## src/rtl/elastic_pipe_stage.sv

```systemverilog
// Elastic bank of DEPTH registered stages, each with a valid bit, flush and per-stage kill.
// Latency: an entry loaded into stage 0 at edge t reaches the output at edge t+DEPTH-1.
// Backpressure: ready ripples combinationally from out_ready; only full stages stall.
module elastic_pipe_stage #(
    parameter int unsigned      WIDTH   = 32,
    parameter int unsigned      DEPTH   = 1,
    parameter logic [WIDTH-1:0] CLR_VAL = '0,
    localparam int unsigned     CW      = $clog2(DEPTH + 1)
) (
    input  logic             clk,
    input  logic             rst,
    input  logic             sclr,
    input  logic [DEPTH-1:0] kill,
    input  logic             in_valid,
    output logic             in_ready,
    input  logic [WIDTH-1:0] in_data,
    output logic             out_valid,
    input  logic             out_ready,
    output logic [WIDTH-1:0] out_data,
    output logic [DEPTH-1:0] stage_valid,
    output logic [CW-1:0]    count
);

    logic [DEPTH-1:0] stage_vld;
    logic [WIDTH-1:0] stage_dat [DEPTH];

    logic [DEPTH-1:0] ev;
    logic [DEPTH-1:0] adv;
    logic [DEPTH-1:0] up;
    logic [DEPTH:0]   rdy;
    logic [WIDTH-1:0] dat_up [DEPTH];

    // Ready chain is resolved from the output end so a draining tail frees the whole bank in one cycle.
    always_comb begin
        ev         = stage_vld & ~kill;
        up         = DEPTH'({ev, in_valid});
        adv        = '0;
        rdy        = '0;
        rdy[DEPTH] = out_ready;
        for (int i = DEPTH - 1; i >= 0; i--) begin
            adv[i] = ev[i] & rdy[i+1];
            rdy[i] = ~ev[i] | adv[i];
        end
    end

    always_comb begin
        dat_up[0] = in_data;
        for (int i = 1; i < DEPTH; i++) begin
            dat_up[i] = stage_dat[i-1];
        end
    end

    // A bubble moving in leaves the data register untouched.
    always_ff @(posedge clk) begin
        if (rst || sclr) begin
            stage_vld <= '0;
            for (int i = 0; i < DEPTH; i++) begin
                stage_dat[i] <= CLR_VAL;
            end
        end else begin
            for (int i = 0; i < DEPTH; i++) begin
                if (rdy[i]) begin
                    stage_vld[i] <= up[i];
                    if (up[i]) begin
                        stage_dat[i] <= dat_up[i];
                    end
                end
            end
        end
    end

    always_comb begin
        count = '0;
        for (int i = 0; i < DEPTH; i++) begin
            count = count + CW'(stage_vld[i]);
        end
    end

    assign in_ready    = rdy[0] & ~sclr & ~rst;
    assign out_valid   = ev[DEPTH-1] & ~sclr & ~rst;
    assign out_data    = stage_dat[DEPTH-1];
    assign stage_valid = stage_vld;

endmodule

```

## config.mk

```make
export PLATFORM = asap7
export DESIGN_NAME = elastic_pipe_stage
export DESIGN_NICKNAME = d
export VERILOG_FILES = /design/src/rtl/elastic_pipe_stage.sv
export SDC_FILE = /design/constraint.sdc
export NUM_CORES = 1
export LEC_CHECK = 0
export ABC_AREA = 0
export ABC_CLOCK_PERIOD_IN_PS = 200
export BUFFER_PORTS_ARGS = -buffer_cell BUFx2_ASAP7_75t_R
export CORE_MARGIN = 1
export CORE_UTILIZATION = 25
export CORNER = BC
export DETAILED_ROUTE_END_ITERATION = 10
export PLACE_DENSITY = 0.58
export SYNTH_ARGS = -nofsm -noshare
export SYNTH_HDL_FRONTEND = slang
export SYNTH_SLANG_ARGS = --single-unit
```

## constraint.sdc

```tcl
# times in ps, capacitances in fF
create_clock -name clk -period 200 [get_ports clk]
set_input_delay 30 -clock clk [delete_from_list [all_inputs] [get_ports clk]]
set_output_delay 30 -clock clk [all_outputs]
set_load 5 [all_outputs]
```

After elaboration in Yosys (flattened, before gate mapping) --
Memories as Yosys holds them, arrays and structs flattened. Cells that the tools add are included. Widths: inputs -> output; s select.
Operators by class: bitwise operators 11, muxes and demuxes 8, reductions and logical operators 2
Operators with widths (number):
- $mux 32 | 1
- $reduce_or 32->1 | 1
- $mux 1 | 7
- $and 1x1->1 | 6
- $not 1->1 | 4
- $logic_or 1x1->1 | 1
- $or 1x1->1 | 1
Storage, ports and cells: input bits 38, register bits 1, memories 1, bits in writable memories 32, output and inout port bits 36
Memory list:
- stage_dat | depth 1, bits a word 32, read ports 1, clocked after Yosys merged registers in 0, wr ports 1, RTL line 25 | logic [WIDTH-1:0] stage_dat [DEPTH];

Longest topological paths before layout --
Gate-level depths: netlist of the first run.
word-level depth 9, depth in mapped cells 4, mapped depth without buffers 3

Worst setup path before layout of the first run --
No wires, ideal clock.
kind flip-flop to flip-flop, from register stage_vld, in the netlist stage_valid, to memory stage_dat[0][0], data required time 184.9 ps, cell stages (with the launch flop) 5, path slack 59.8 ps, arrival 125.1 ps, clock period less this slack 140.2 ps, buffers on the path 1, cell sequence DFFHQNx1 > OR3x2 > AOI211x1 > BUFx3 > AO22x2
Between the ends: word-level cells in the longest chain between the ends 8, elaborated cells on any way between the ends 10, those cells by class 5 x mux; 4 x bitwise; 1 x reduce/logical
Ends and longest elaborated chain:
- start, declared | RTL line 24 | logic [DEPTH-1:0] stage_vld;
- start signal, assigned by index | RTL line 63 | stage_vld[i] <= up[i];
- $and 1x1->1 (*) | RTL line 35 | ev = stage_vld & ~kill;
- $and 1x1->1 or $not 1->1 (tied branches) | RTL line 41, 42
- $or 1x1->1 (*) | RTL line 42 | rdy[i] = ~ev[i] | adv[i];
- $mux 1 (*) | RTL line 62 | if (rdy[i]) begin
- $mux 1 (*) | RTL line 55 | if (rst || sclr) begin
- $mux 1 (implied by the code) (*) | RTL line 65 | stage_dat[i] <= dat_up[i];
- $reduce_or 32->1 (no source line)
- $mux 32 (no source line) or $mux 1 (tied branches)
- end, declared | RTL line 25
Every way passes the cells marked *; elsewhere a longest branch is shown, timed or not.

Worst setup path after layout of the first run --
from register stage_vld, in the netlist stage_valid, to output port in_ready
Between the ends: word-level cells in the longest chain between the ends 5, elaborated cells on any way between the ends 6, those cells by class 6 x bitwise
Ends and longest elaborated chain:
- $and 1x1->1 (*) | RTL line 35
- $and 1x1->1 or $not 1->1 (tied branches) | RTL line 41, 42
- $or 1x1->1 (*) | RTL line 42
- $and 1x1->1 (*) (2 in a row) | RTL line 79 | assign in_ready = rdy[0] & ~sclr & ~rst;
- end, declared | RTL line 15 | output logic in_ready,
Marked as above.

==> impl_metrics.py, run 1 <==
metrics = {
    "global_route": {
        "grt_max_degree": 33,
        "grt_first_pass_wirelength_um": 584,
        "grt_use_total": 0.04323,
        "grt_pass1_vias": 1301,
        "overflow": 0,
    },
    "clocking": {
        "cts_tree": "done",
        "hold_buffers": 0,
        "cts.clk_slew.worst_paths_ps": 24,
        "cts_root_buf": "BUFx2",
        "clk_latency_ps": 37,
        "cts_resized": 0,
        "numCtsBuffers": 5,
        "clockBufferDepth": 2,
        "post-cts-setup-buffer-count": 0,
        "htree_levels": 2,
        "cts_sinks": 33,
    },
    "setup_path": {
        "critPathArrivalTime_ps": 148,
        "critical_path_class": "reg -> out",
        "crit-reg2reg-launch": "stage_valid",
        "r2r_slack_ps": 39,
        "end_kind": "output port",
        "required_ps": 170,
        "start_kind": "flip-flop",
        "crit_fanout": 4,
        "r2r-end": "stage_dat[0][13]",
        "r2r_cells": 3,
    },
    "floorplan": {
        "initial_core_util": 0.2579,
        "die_h_um": 10.28,
        "die_w_um": 10.28,
        "die-area_um2": 105.7,
        "row_count": 30,
        "ioPinCount": 74,
        "core_um2": 66.48,
    },
    "logic_synthesis": {
        "synth_area_per_cell_um2": 0.1504,
        "synth_seq_cells": 33,
        "ys_warn_count": 1,
        "syn_area_um2": 17.15,
        "synthCells": 114,
        "ys_types": 13,
        "synth-seq-area-share": 0.5612,
        "syn-num-nets": 152,
    },
    "sta": {
        "period_minus_slack_ps": 178.2,
        "max_freq_mhz": 5611,
        "setup_viol": 0,
        "layout_setup_ws_ps": 21.78,
        "tightest_slew_ps": 84.88,
        "timing.final.crit_share": 0.8911,
        "finalMaxSlewViolations": 0,
        "rsz0062_at_grt": "no",
        "tns_ps": 0,
        "finClkSkew_ps": 2.843,
        "whs_ps": 3.887,
        "relSlewSlack": 0.7348,
        "hold_viol_final": 0,
    },
    "min_path": {
        "holdCritPathClass": "in -> reg",
        "hold_path_depth": 2,
        "worstHoldStart": "in_data[25]",
        "hold_end": "stage_dat[0][25]",
    },
    "pwr": {
        "cellPowerDensity_mw_per_mm2": 20390,
        "leakagePower_uw": 0.01419,
        "fin_total_pwr_uw": 502.1,
        "vdd_drop_max_mv": 3.691,
    },
    "detailed_routing": {
        "wirelength_um": 362,
        "drt-wirelength-per-cell_um": 1.448,
        "ant_nets": 0,
        "via_count": 1255,
        "vias_per_cell": 5.020,
        "drt_iter0_markers": 22,
        "dr.pass1.iters": 2,
        "drc": 0,
    },
    "flow_run": {
        "maxCapViolCount": 0,
    },
    "place": {
        "port-buffer-count": 73,
        "pre_cts_ws_ps": 38.92,
        "dpl.hpwl_um": 279.4,
        "gp_congestion": 0.5006,
    },
    "layout": {
        "nets": 227,
        "area_growth_pct": 43.62,
        "antenna_cells": 0,
        "drive_gt1_frac": 0.6158,
    },
    "run_status": {
        "outcome": "finished clean",
    },
}
## area by class of cell
class | count | area [um^2]
multi-input cells | 39 | 5.395
repair buffers | 75 | 5.497
well taps | 60 | 1.750
fillers | 348 | 41.86
flip-flops and latches | 33 | 9.623
clock buffers | 8 | 0.8311
inverters | 35 | 1.531
## worst max path at each step
stage                     start          endpoint  slack [ps]  cells past startpoint
floorplan           stage_valid   stage_dat[0][0]          60                      4
global placement    stage_valid  stage_dat[0][21]          41                      3
detailed placement  stage_valid  stage_dat[0][13]          39                      3
CTS                 stage_valid          in_ready          21                      3
global route        stage_valid          in_ready          16                      3
finish              stage_valid          in_ready          22                      3
## power by group
part | internal [uW] | switching (uW)
logic | 31.2 | 35.4
registers | 257 | 2.54
clock network | 91.2 | 84.5
## layer usage
layer  GRT usage  wire length, um  vias to the layer above
M7             0                0                        -
M6             0                0                        0
M5       0.03738               41                        0
M4       0.02507               36                       47
M3       0.07034              140                       90
M2       0.08407              143                      598
M1             -                -                      520
## critical path: stages (launching register included)
cell and delay (ps):
DFFHQNx1 44, OR3x2 31, AND2x2 17, BUFx2 19
## sequential cells by signal (all words and copies together) (netlist names)
name         flops
stage_dat       32
stage_valid      1
## synthesized netlist by cell type, drive strengths merged
master,count,area share
AND2,1,0.0051
AND3,1,0.0060
AO22,32,0.27
AOI211,1,0.010
BUF,7,0.035
DFFHQN,33,0.56
INV,35,0.089
NOR2,1,0.0051
OA21,1,0.0060
OR3,1,0.0060
OR4,1,0.0060
## placed cells by master (no fill, tap or decap), drive strengths merged
cell / synthesis / routed
AND2: 1 / 1
AND3: 1 / 1
AO22: 32 / 32
AOI211: 1 / 1
BUF: 7 / 83
DFFHQN: 33 / 33
INV: 35 / 35
NOR2: 1 / 1
OA21: 1 / 1
OR3: 1 / 1
OR4: 1 / 1
## logic make-up after synthesis
group                  share of synthesized area
AOI/OAI and AO/OA                         0.2866
buffers and inverters                     0.1241
DFF                                       0.5612
and+or+nand+nor                          0.02806
## per-stage QoR
| step | area [um^2] | std cells | util |
|---|---|---|---|
| 3_5_place_dp | 23.79 | 242 | 0.3579 |
| 6_report | 24.63 | 250 | 0.3704 |
| 4_1_cts | 24.63 | 250 | 0.3704 |
| 5_1_grt | 24.63 | 250 | 0.3704 |
| 2_1_floorplan | 17.15 | 114 | - |
| 3_3_place_gp | 23.79 | 242 | 0.3579 |
Power figures use the tool's default switching activity.
==> run 2: changes to the inputs <==
- CORE_UTILIZATION: 25 -> 48
- PLACE_DENSITY: 0.58 -> 0.91
==> run 2 against run 1 <==
Effect of this change: clock skew is 0.84 ps lower; via count grew 0.72%; non-clock buffer count down 1; combinational power about the same; highest routed layer unchanged.
==> impl_metrics.py, run 2 (same netlist as run 1, synthesis figures left out) <==
metrics = {
    "run_status": {
        "outcome": "finished clean",
    },
    "floorplan": {
        "die_w_um": 7.976,
        "row_count": 21,
        "initial_core_util": 0.5091,
        "core_um2": 33.68,
        "ioPinCount": 74,
        "die-area_um2": 63.62,
        "die_h_um": 7.976,
    },
    "pwr": {
        "cellPowerDensity_mw_per_mm2": 20860,
        "vdd_drop_max_mv": 5.343,
        "pwr-share-seq": 0.519,
        "p_int_uw": 379.2,
        "swShare": 0.2431,
        "clockPowerShare": 0.349,
        "leakagePower_uw": 0.01411,
        "p_sw_uw": 121.8,
        "combPwrFrac": 0.133,
    },
    "clocking": {
        "post-cts-setup-buffer-count": 0,
        "cts.clk_slew.worst_paths_ps": 22,
        "cts_tree": "done",
        "cts_sinks": 33,
        "cts_resized": 0,
        "cts_root_buf": "BUFx2",
        "clk_latency_ps": 36,
        "clockBufferDepth": 2,
        "htree_levels": 2,
        "hold_buffers": 0,
        "numCtsBuffers": 5,
    },
    "detailed_routing": {
        "drt_iter0_markers": 9,
        "dr.pass1.iters": 2,
        "drt-wirelength-per-cell_um": 1.563,
        "wirelength_um": 361,
        "ant_nets": 0,
        "via_count": 1264,
        "drc": 0,
        "vias_per_cell": 5.472,
    },
    "layout": {
        "drive_gt1_frac": 0.6138,
        "final_common_cell": "BUFx2",
        "fin_util": 0.7130,
        "finalNonFillerCells": 231,
        "nets": 226,
        "largest_reg_flops": 32,
        "area_growth_pct": 40.05,
        "mostFrequentLayoutCells": "78 x BUFx2, 35 x INVx1, 33 x DFFHQNx1, 30 x AO22x2",
        "top_register": "stage_dat",
        "antenna_cells": 0,
    },
    "setup_path": {
        "slowest_delay_ps": 43,
        "r2r-end": "stage_dat[0][9]",
        "end_kind": "output port",
        "path_cells": "OR3x2 > AND2x2 > BUFx2",
        "critPathTopFamily": "simple AND/OR/NAND/NOR gates",
        "cpMaxStageDelayCell": "DFFHQNx1",
        "start_kind": "flip-flop",
        "r2r_slack_ps": 44,
        "crit-reg2reg-launch": "stage_valid",
        "critPathArrivalTime_ps": 147,
        "path_buf_inv": 1,
        "r2r_cells": 3,
        "critical_path_class": "reg -> out",
        "required_ps": 170,
        "cp_num_cells": 3,
        "crit_fanout": 4,
    },
    "sta": {
        "period_minus_slack_ps": 177.0,
        "setup_viol": 0,
        "tns_ps": 0,
        "max_freq_mhz": 5649,
        "relSlewSlack": 0.7537,
        "timing.final.crit_share": 0.8851,
        "hold_viol_final": 0,
        "tightest_slew_ps": 78.83,
        "finClkSkew_ps": 2.002,
        "finalMaxSlewViolations": 0,
        "rsz0062_at_grt": "no",
    },
    "global_route": {
        "grt_use_total": 0.07582,
        "grt_pass1_vias": 1368,
        "grt_first_pass_wirelength_um": 572,
        "grt_max_degree": 33,
        "overflow": 0,
    },
    "place": {
        "dpl.hpwl_um": 296.7,
        "port-buffer-count": 73,
        "gp_congestion": 0.5302,
        "post-place-cells": 223,
    },
    "min_path": {
        "hold_end": "stage_dat[0][30]",
        "worstHoldStart": "in_data[30]",
        "holdCritPathClass": "in -> reg",
        "hold_path_depth": 2,
    },
    "flow_run": {
        "maxCapViolCount": 0,
    },
}
[run 2: cell types whose count changed in the layout (fill, tap and decap cells not counted)]
cell / delta
BUFx3: -1
[run 2: worst max-delay path by stage]
stage                      from          endpoint
global placement           kill  stage_dat[0][11]
global route        stage_valid          in_ready
detailed placement         kill   stage_dat[0][9]
floorplan           stage_valid   stage_dat[0][0]
finish              stage_valid          in_ready
CTS                 stage_valid          in_ready
[run 2: worst register-to-register path: stages (launching register included)]
cell	delay, ps
DFFHQNx1	44
OR3x2	19
AND3x2	53
AO22x2	33
[run 2: per-stage QoR]
step / total power (uW) / area [um^2] / hold slack (ps) / worst slack, ps
after global routing: 514.2 / 24.01 / 0.9752 / 15.45
after global placement: 335.1 / 23.18 / 43.21 / 44.68
after floorplan: 308.6 / 17.15 / 34.10 / 59.79
final: 500.9 / 24.01 / 4.186 / 22.97
after detailed placement: 336.4 / 23.18 / 43.17 / 42.00
after CTS: 502.7 / 24.01 / 3.492 / 22.05
[run 2: layout make-up]
type	count	area [um^2]
timing repair buffer	74	5.409
tap	42	1.225
clock buffer	8	0.8311
fill	185	9.667
sequential	33	9.623
inverter	35	1.531
multi-input combinational	39	5.395
[run 2: per-layer routing]
metal,global-route usage,wire [um],share of wire
M2,0.1339,116,0.32
M5,0.04741,40,0.11
M3,0.1389,149,0.41
M6,0,0,0
M4,0.06011,56,0.16
M7,0,0,0
[run 2: power by group through the flow]
stage                     clock network [uW]  logic (uW)  registers (uW)
after floorplan                            0        39.1             269
after global placement                     0        65.5             270
after detailed placement                   0        66.6             270
after CTS                                176        66.8             260
after global routing                     185        68.8             260
final                                    175        66.4             260
==> run 3: changes to the inputs <==
- ABC_AREA: 0 -> 1
- CORE_ASPECT_RATIO: not set -> 0.5
- CORE_UTILIZATION: 48 -> 55
- PLACE_DENSITY: 0.91 -> not set
- PLACE_DENSITY_LB_ADDON: not set -> 0.05
==> run 3 against run 2 <==
Effect of this change: non-clock buffer count is 5 higher; via count is 27% higher; highest routed layer unchanged; critical path type unchanged; utilization is 0.55 points lower; final area is 43% higher.
==> impl_metrics.py, run 3 <==
metrics = {
    "setup_path": {
        "critPathArrivalTime_ps": 147,
        "start_kind": "flip-flop",
        "crit_start": "stage_valid",
        "critical_path_class": "reg -> out",
        "critPathCapture": "in_ready",
        "r2r_slack_ps": 38,
        "required_ps": 170,
        "r2r_cells": 6,
        "r2r-end": "stage_dat[0][7]",
        "end_kind": "output port",
        "crit_fanout": 3,
        "crit-reg2reg-launch": "stage_valid",
    },
    "global_route": {
        "grt_pass1_vias": 1778,
        "grt_use_total": 0.06805,
        "overflow": 0,
        "grt_max_degree": 25,
        "grt_first_pass_wirelength_um": 743,
    },
    "clocking": {
        "cts_sinks": 33,
        "cts.clk_slew.worst_paths_ps": 24,
        "post-cts-setup-buffer-count": 0,
        "cts_tree": "done",
        "cts_root_buf": "BUFx2",
        "cts_resized": 0,
        "clockBufferDepth": 2,
        "numCtsBuffers": 5,
        "htree_levels": 2,
        "hold_buffers": 0,
        "clk_latency_ps": 36,
    },
    "flow_run": {
        "maxCapViolCount": 0,
    },
    "logic_synthesis": {
        "yosysMostFrequentCell": "NAND2x2",
        "synth_top_area_frac": 0.3470,
        "synth_area_per_cell_um2": 0.1515,
        "ys_warn_count": 1,
        "synth_area_leaders": "DFFHQNx1 35%, NAND2x2 32%, NAND3x1 19%",
        "synth-seq-area-share": 0.3470,
        "syn-num-nets": 221,
        "ys_types": 11,
        "synth_top_area_cell": "DFFHQNx1",
        "synthCells": 183,
        "synthTopCellsByCount": "61 x NAND2x2, 35 x INVx1, 33 x DFFHQNx1",
        "synthArstFlopShare": 0,
        "synth_seq_cells": 33,
        "syn_area_um2": 27.73,
        "synthFlopType": "DFFHQNx1",
    },
    "floorplan": {
        "die_w_um": 12.04,
        "initial_core_util": 0.5712,
        "die-area_um2": 84.54,
        "core_um2": 48.55,
        "die_h_um": 7.021,
        "ioPinCount": 74,
        "row_count": 18,
    },
    "run_status": {
        "outcome": "finished clean",
    },
    "sta": {
        "finClkSkew_ps": 1.886,
        "tightest_slew_ps": 78.65,
        "setup_viol": 0,
        "relSlewSlack": 0.7542,
        "hold_viol_final": 0,
        "rsz0062_at_grt": "no",
        "period_minus_slack_ps": 176.7,
        "finalMaxSlewViolations": 0,
        "max_freq_mhz": 5658,
        "timing.final.crit_share": 0.8836,
        "layout_setup_ws_ps": 23.27,
        "tns_ps": 0,
    },
    "place": {
        "port-buffer-count": 73,
        "pre_cts_ws_ps": 31.75,
        "gp_congestion": 0.4971,
        "dpl.hpwl_um": 354.2,
        "placed_cell_area_um2": 33.45,
    },
    "detailed_routing": {
        "drt-wirelength-per-cell_um": 1.436,
        "vias_per_cell": 5.429,
        "drt_iter0_markers": 12,
        "via_count": 1607,
        "dr.pass1.iters": 2,
        "ant_nets": 0,
        "wirelength_um": 425,
        "drc": 0,
    },
    "layout": {
        "area_growth_pct": 23.87,
        "nets": 297,
        "nFillCells": 291,
        "final_common_cell": "BUFx2",
        "mostFrequentLayoutCells": "79 x BUFx2, 61 x NAND2x2, 35 x INVx1, 33 x DFFHQNx1, 32 x NAND3x1",
        "largest_reg_flops": 32,
        "antenna_cells": 0,
        "drive_gt1_frac": 0.5885,
        "top_register": "stage_dat",
        "finish.instance_area_um2": 34.35,
    },
    "pwr": {
        "vdd_drop_max_mv": 6.528,
        "combPwrFrac": 0.193,
        "p_int_uw": 402.2,
        "swShare": 0.2842,
        "clockPowerShare": 0.344,
        "cellPowerDensity_mw_per_mm2": 16360,
        "p_sw_uw": 159.7,
        "leakagePower_uw": 0.02241,
        "pwr-share-seq": 0.462,
    },
    "min_path": {
        "holdCritPathClass": "in -> reg",
    },
}
==> run 3: kinds of logic (layout without fill, tap and decap cells) <==
logic type	Yosys count	after routing	share of synthesized area
and+or+nand+nor	101	101	0.5352
buffers and inverters	46	123	0.1052
DFF	33	33	0.3470
AOI/OAI and AO/OA	3	3	0.01262
==> run 3: metrics by stage <==
step           power (uW)    util  instances  hold WS (ps)
2_1_floorplan       347.3       -        183         34.53
3_3_place_gp        378.7  0.6889        288         45.63
3_5_place_dp        379.5  0.6889        288         45.41
4_1_cts             566.3  0.7075        296         6.236
5_1_grt             577.7  0.7075        296         5.934
6_report            561.9  0.7075        296         7.272
==> run 3: how the worst min path moves through the flow <==
stage / slack [ps] / endpoint / cells past startpoint / startpoint
after global placement: 46 / stage_dat[0][16] / 3 / stage_dat[0][16]
final: 7 / stage_dat[0][17] / 3 / in_data[17]
after CTS: 6 / stage_dat[0][17] / 3 / in_data[17]
after global routing: 6 / stage_dat[0][17] / 3 / in_data[17]
after floorplan: 35 / stage_valid / 2 / in_valid
after detailed placement: 45 / stage_dat[0][16] / 3 / stage_dat[0][16]
==> run 3: cell type report <==
cell class                 count  area [um^2]  area share
timing repair buffer          79        5.963      0.1736
inverter                      36        1.618     0.04711
sequential                    33        9.623      0.2801
multi-input combinational    104        15.19      0.4423
clock buffer                   8       0.9040     0.02632
tap                           36        1.050     0.03056
==> run 3: worst max-delay path, stage by stage, from the launching register on <==
cell and delay [ps]:
DFFHQNx1 47, NOR2x2 16, NAND2x2 13, AND2x2 15, BUFx2 19
==> run 3: power by group through the flow <==
stage | Combinational, uW | Sequential, uW | Clock (uW)
floorplan | 77.8 | 270 | 0
global placement | 109 | 270 | 0
detailed placement | 110 | 270 | 0
CTS | 110 | 260 | 197
global route | 113 | 260 | 204
finish | 109 | 260 | 193
==> run 3: metal layers <==
metal	global-route usage	wire length (um)	vias to the layer above
M7	0	0	-
M6	0	0	0
M5	0.03053	32	0
M4	0.04698	51	42
M3	0.1269	180	92
M2	0.1327	160	784
M1	-	-	689
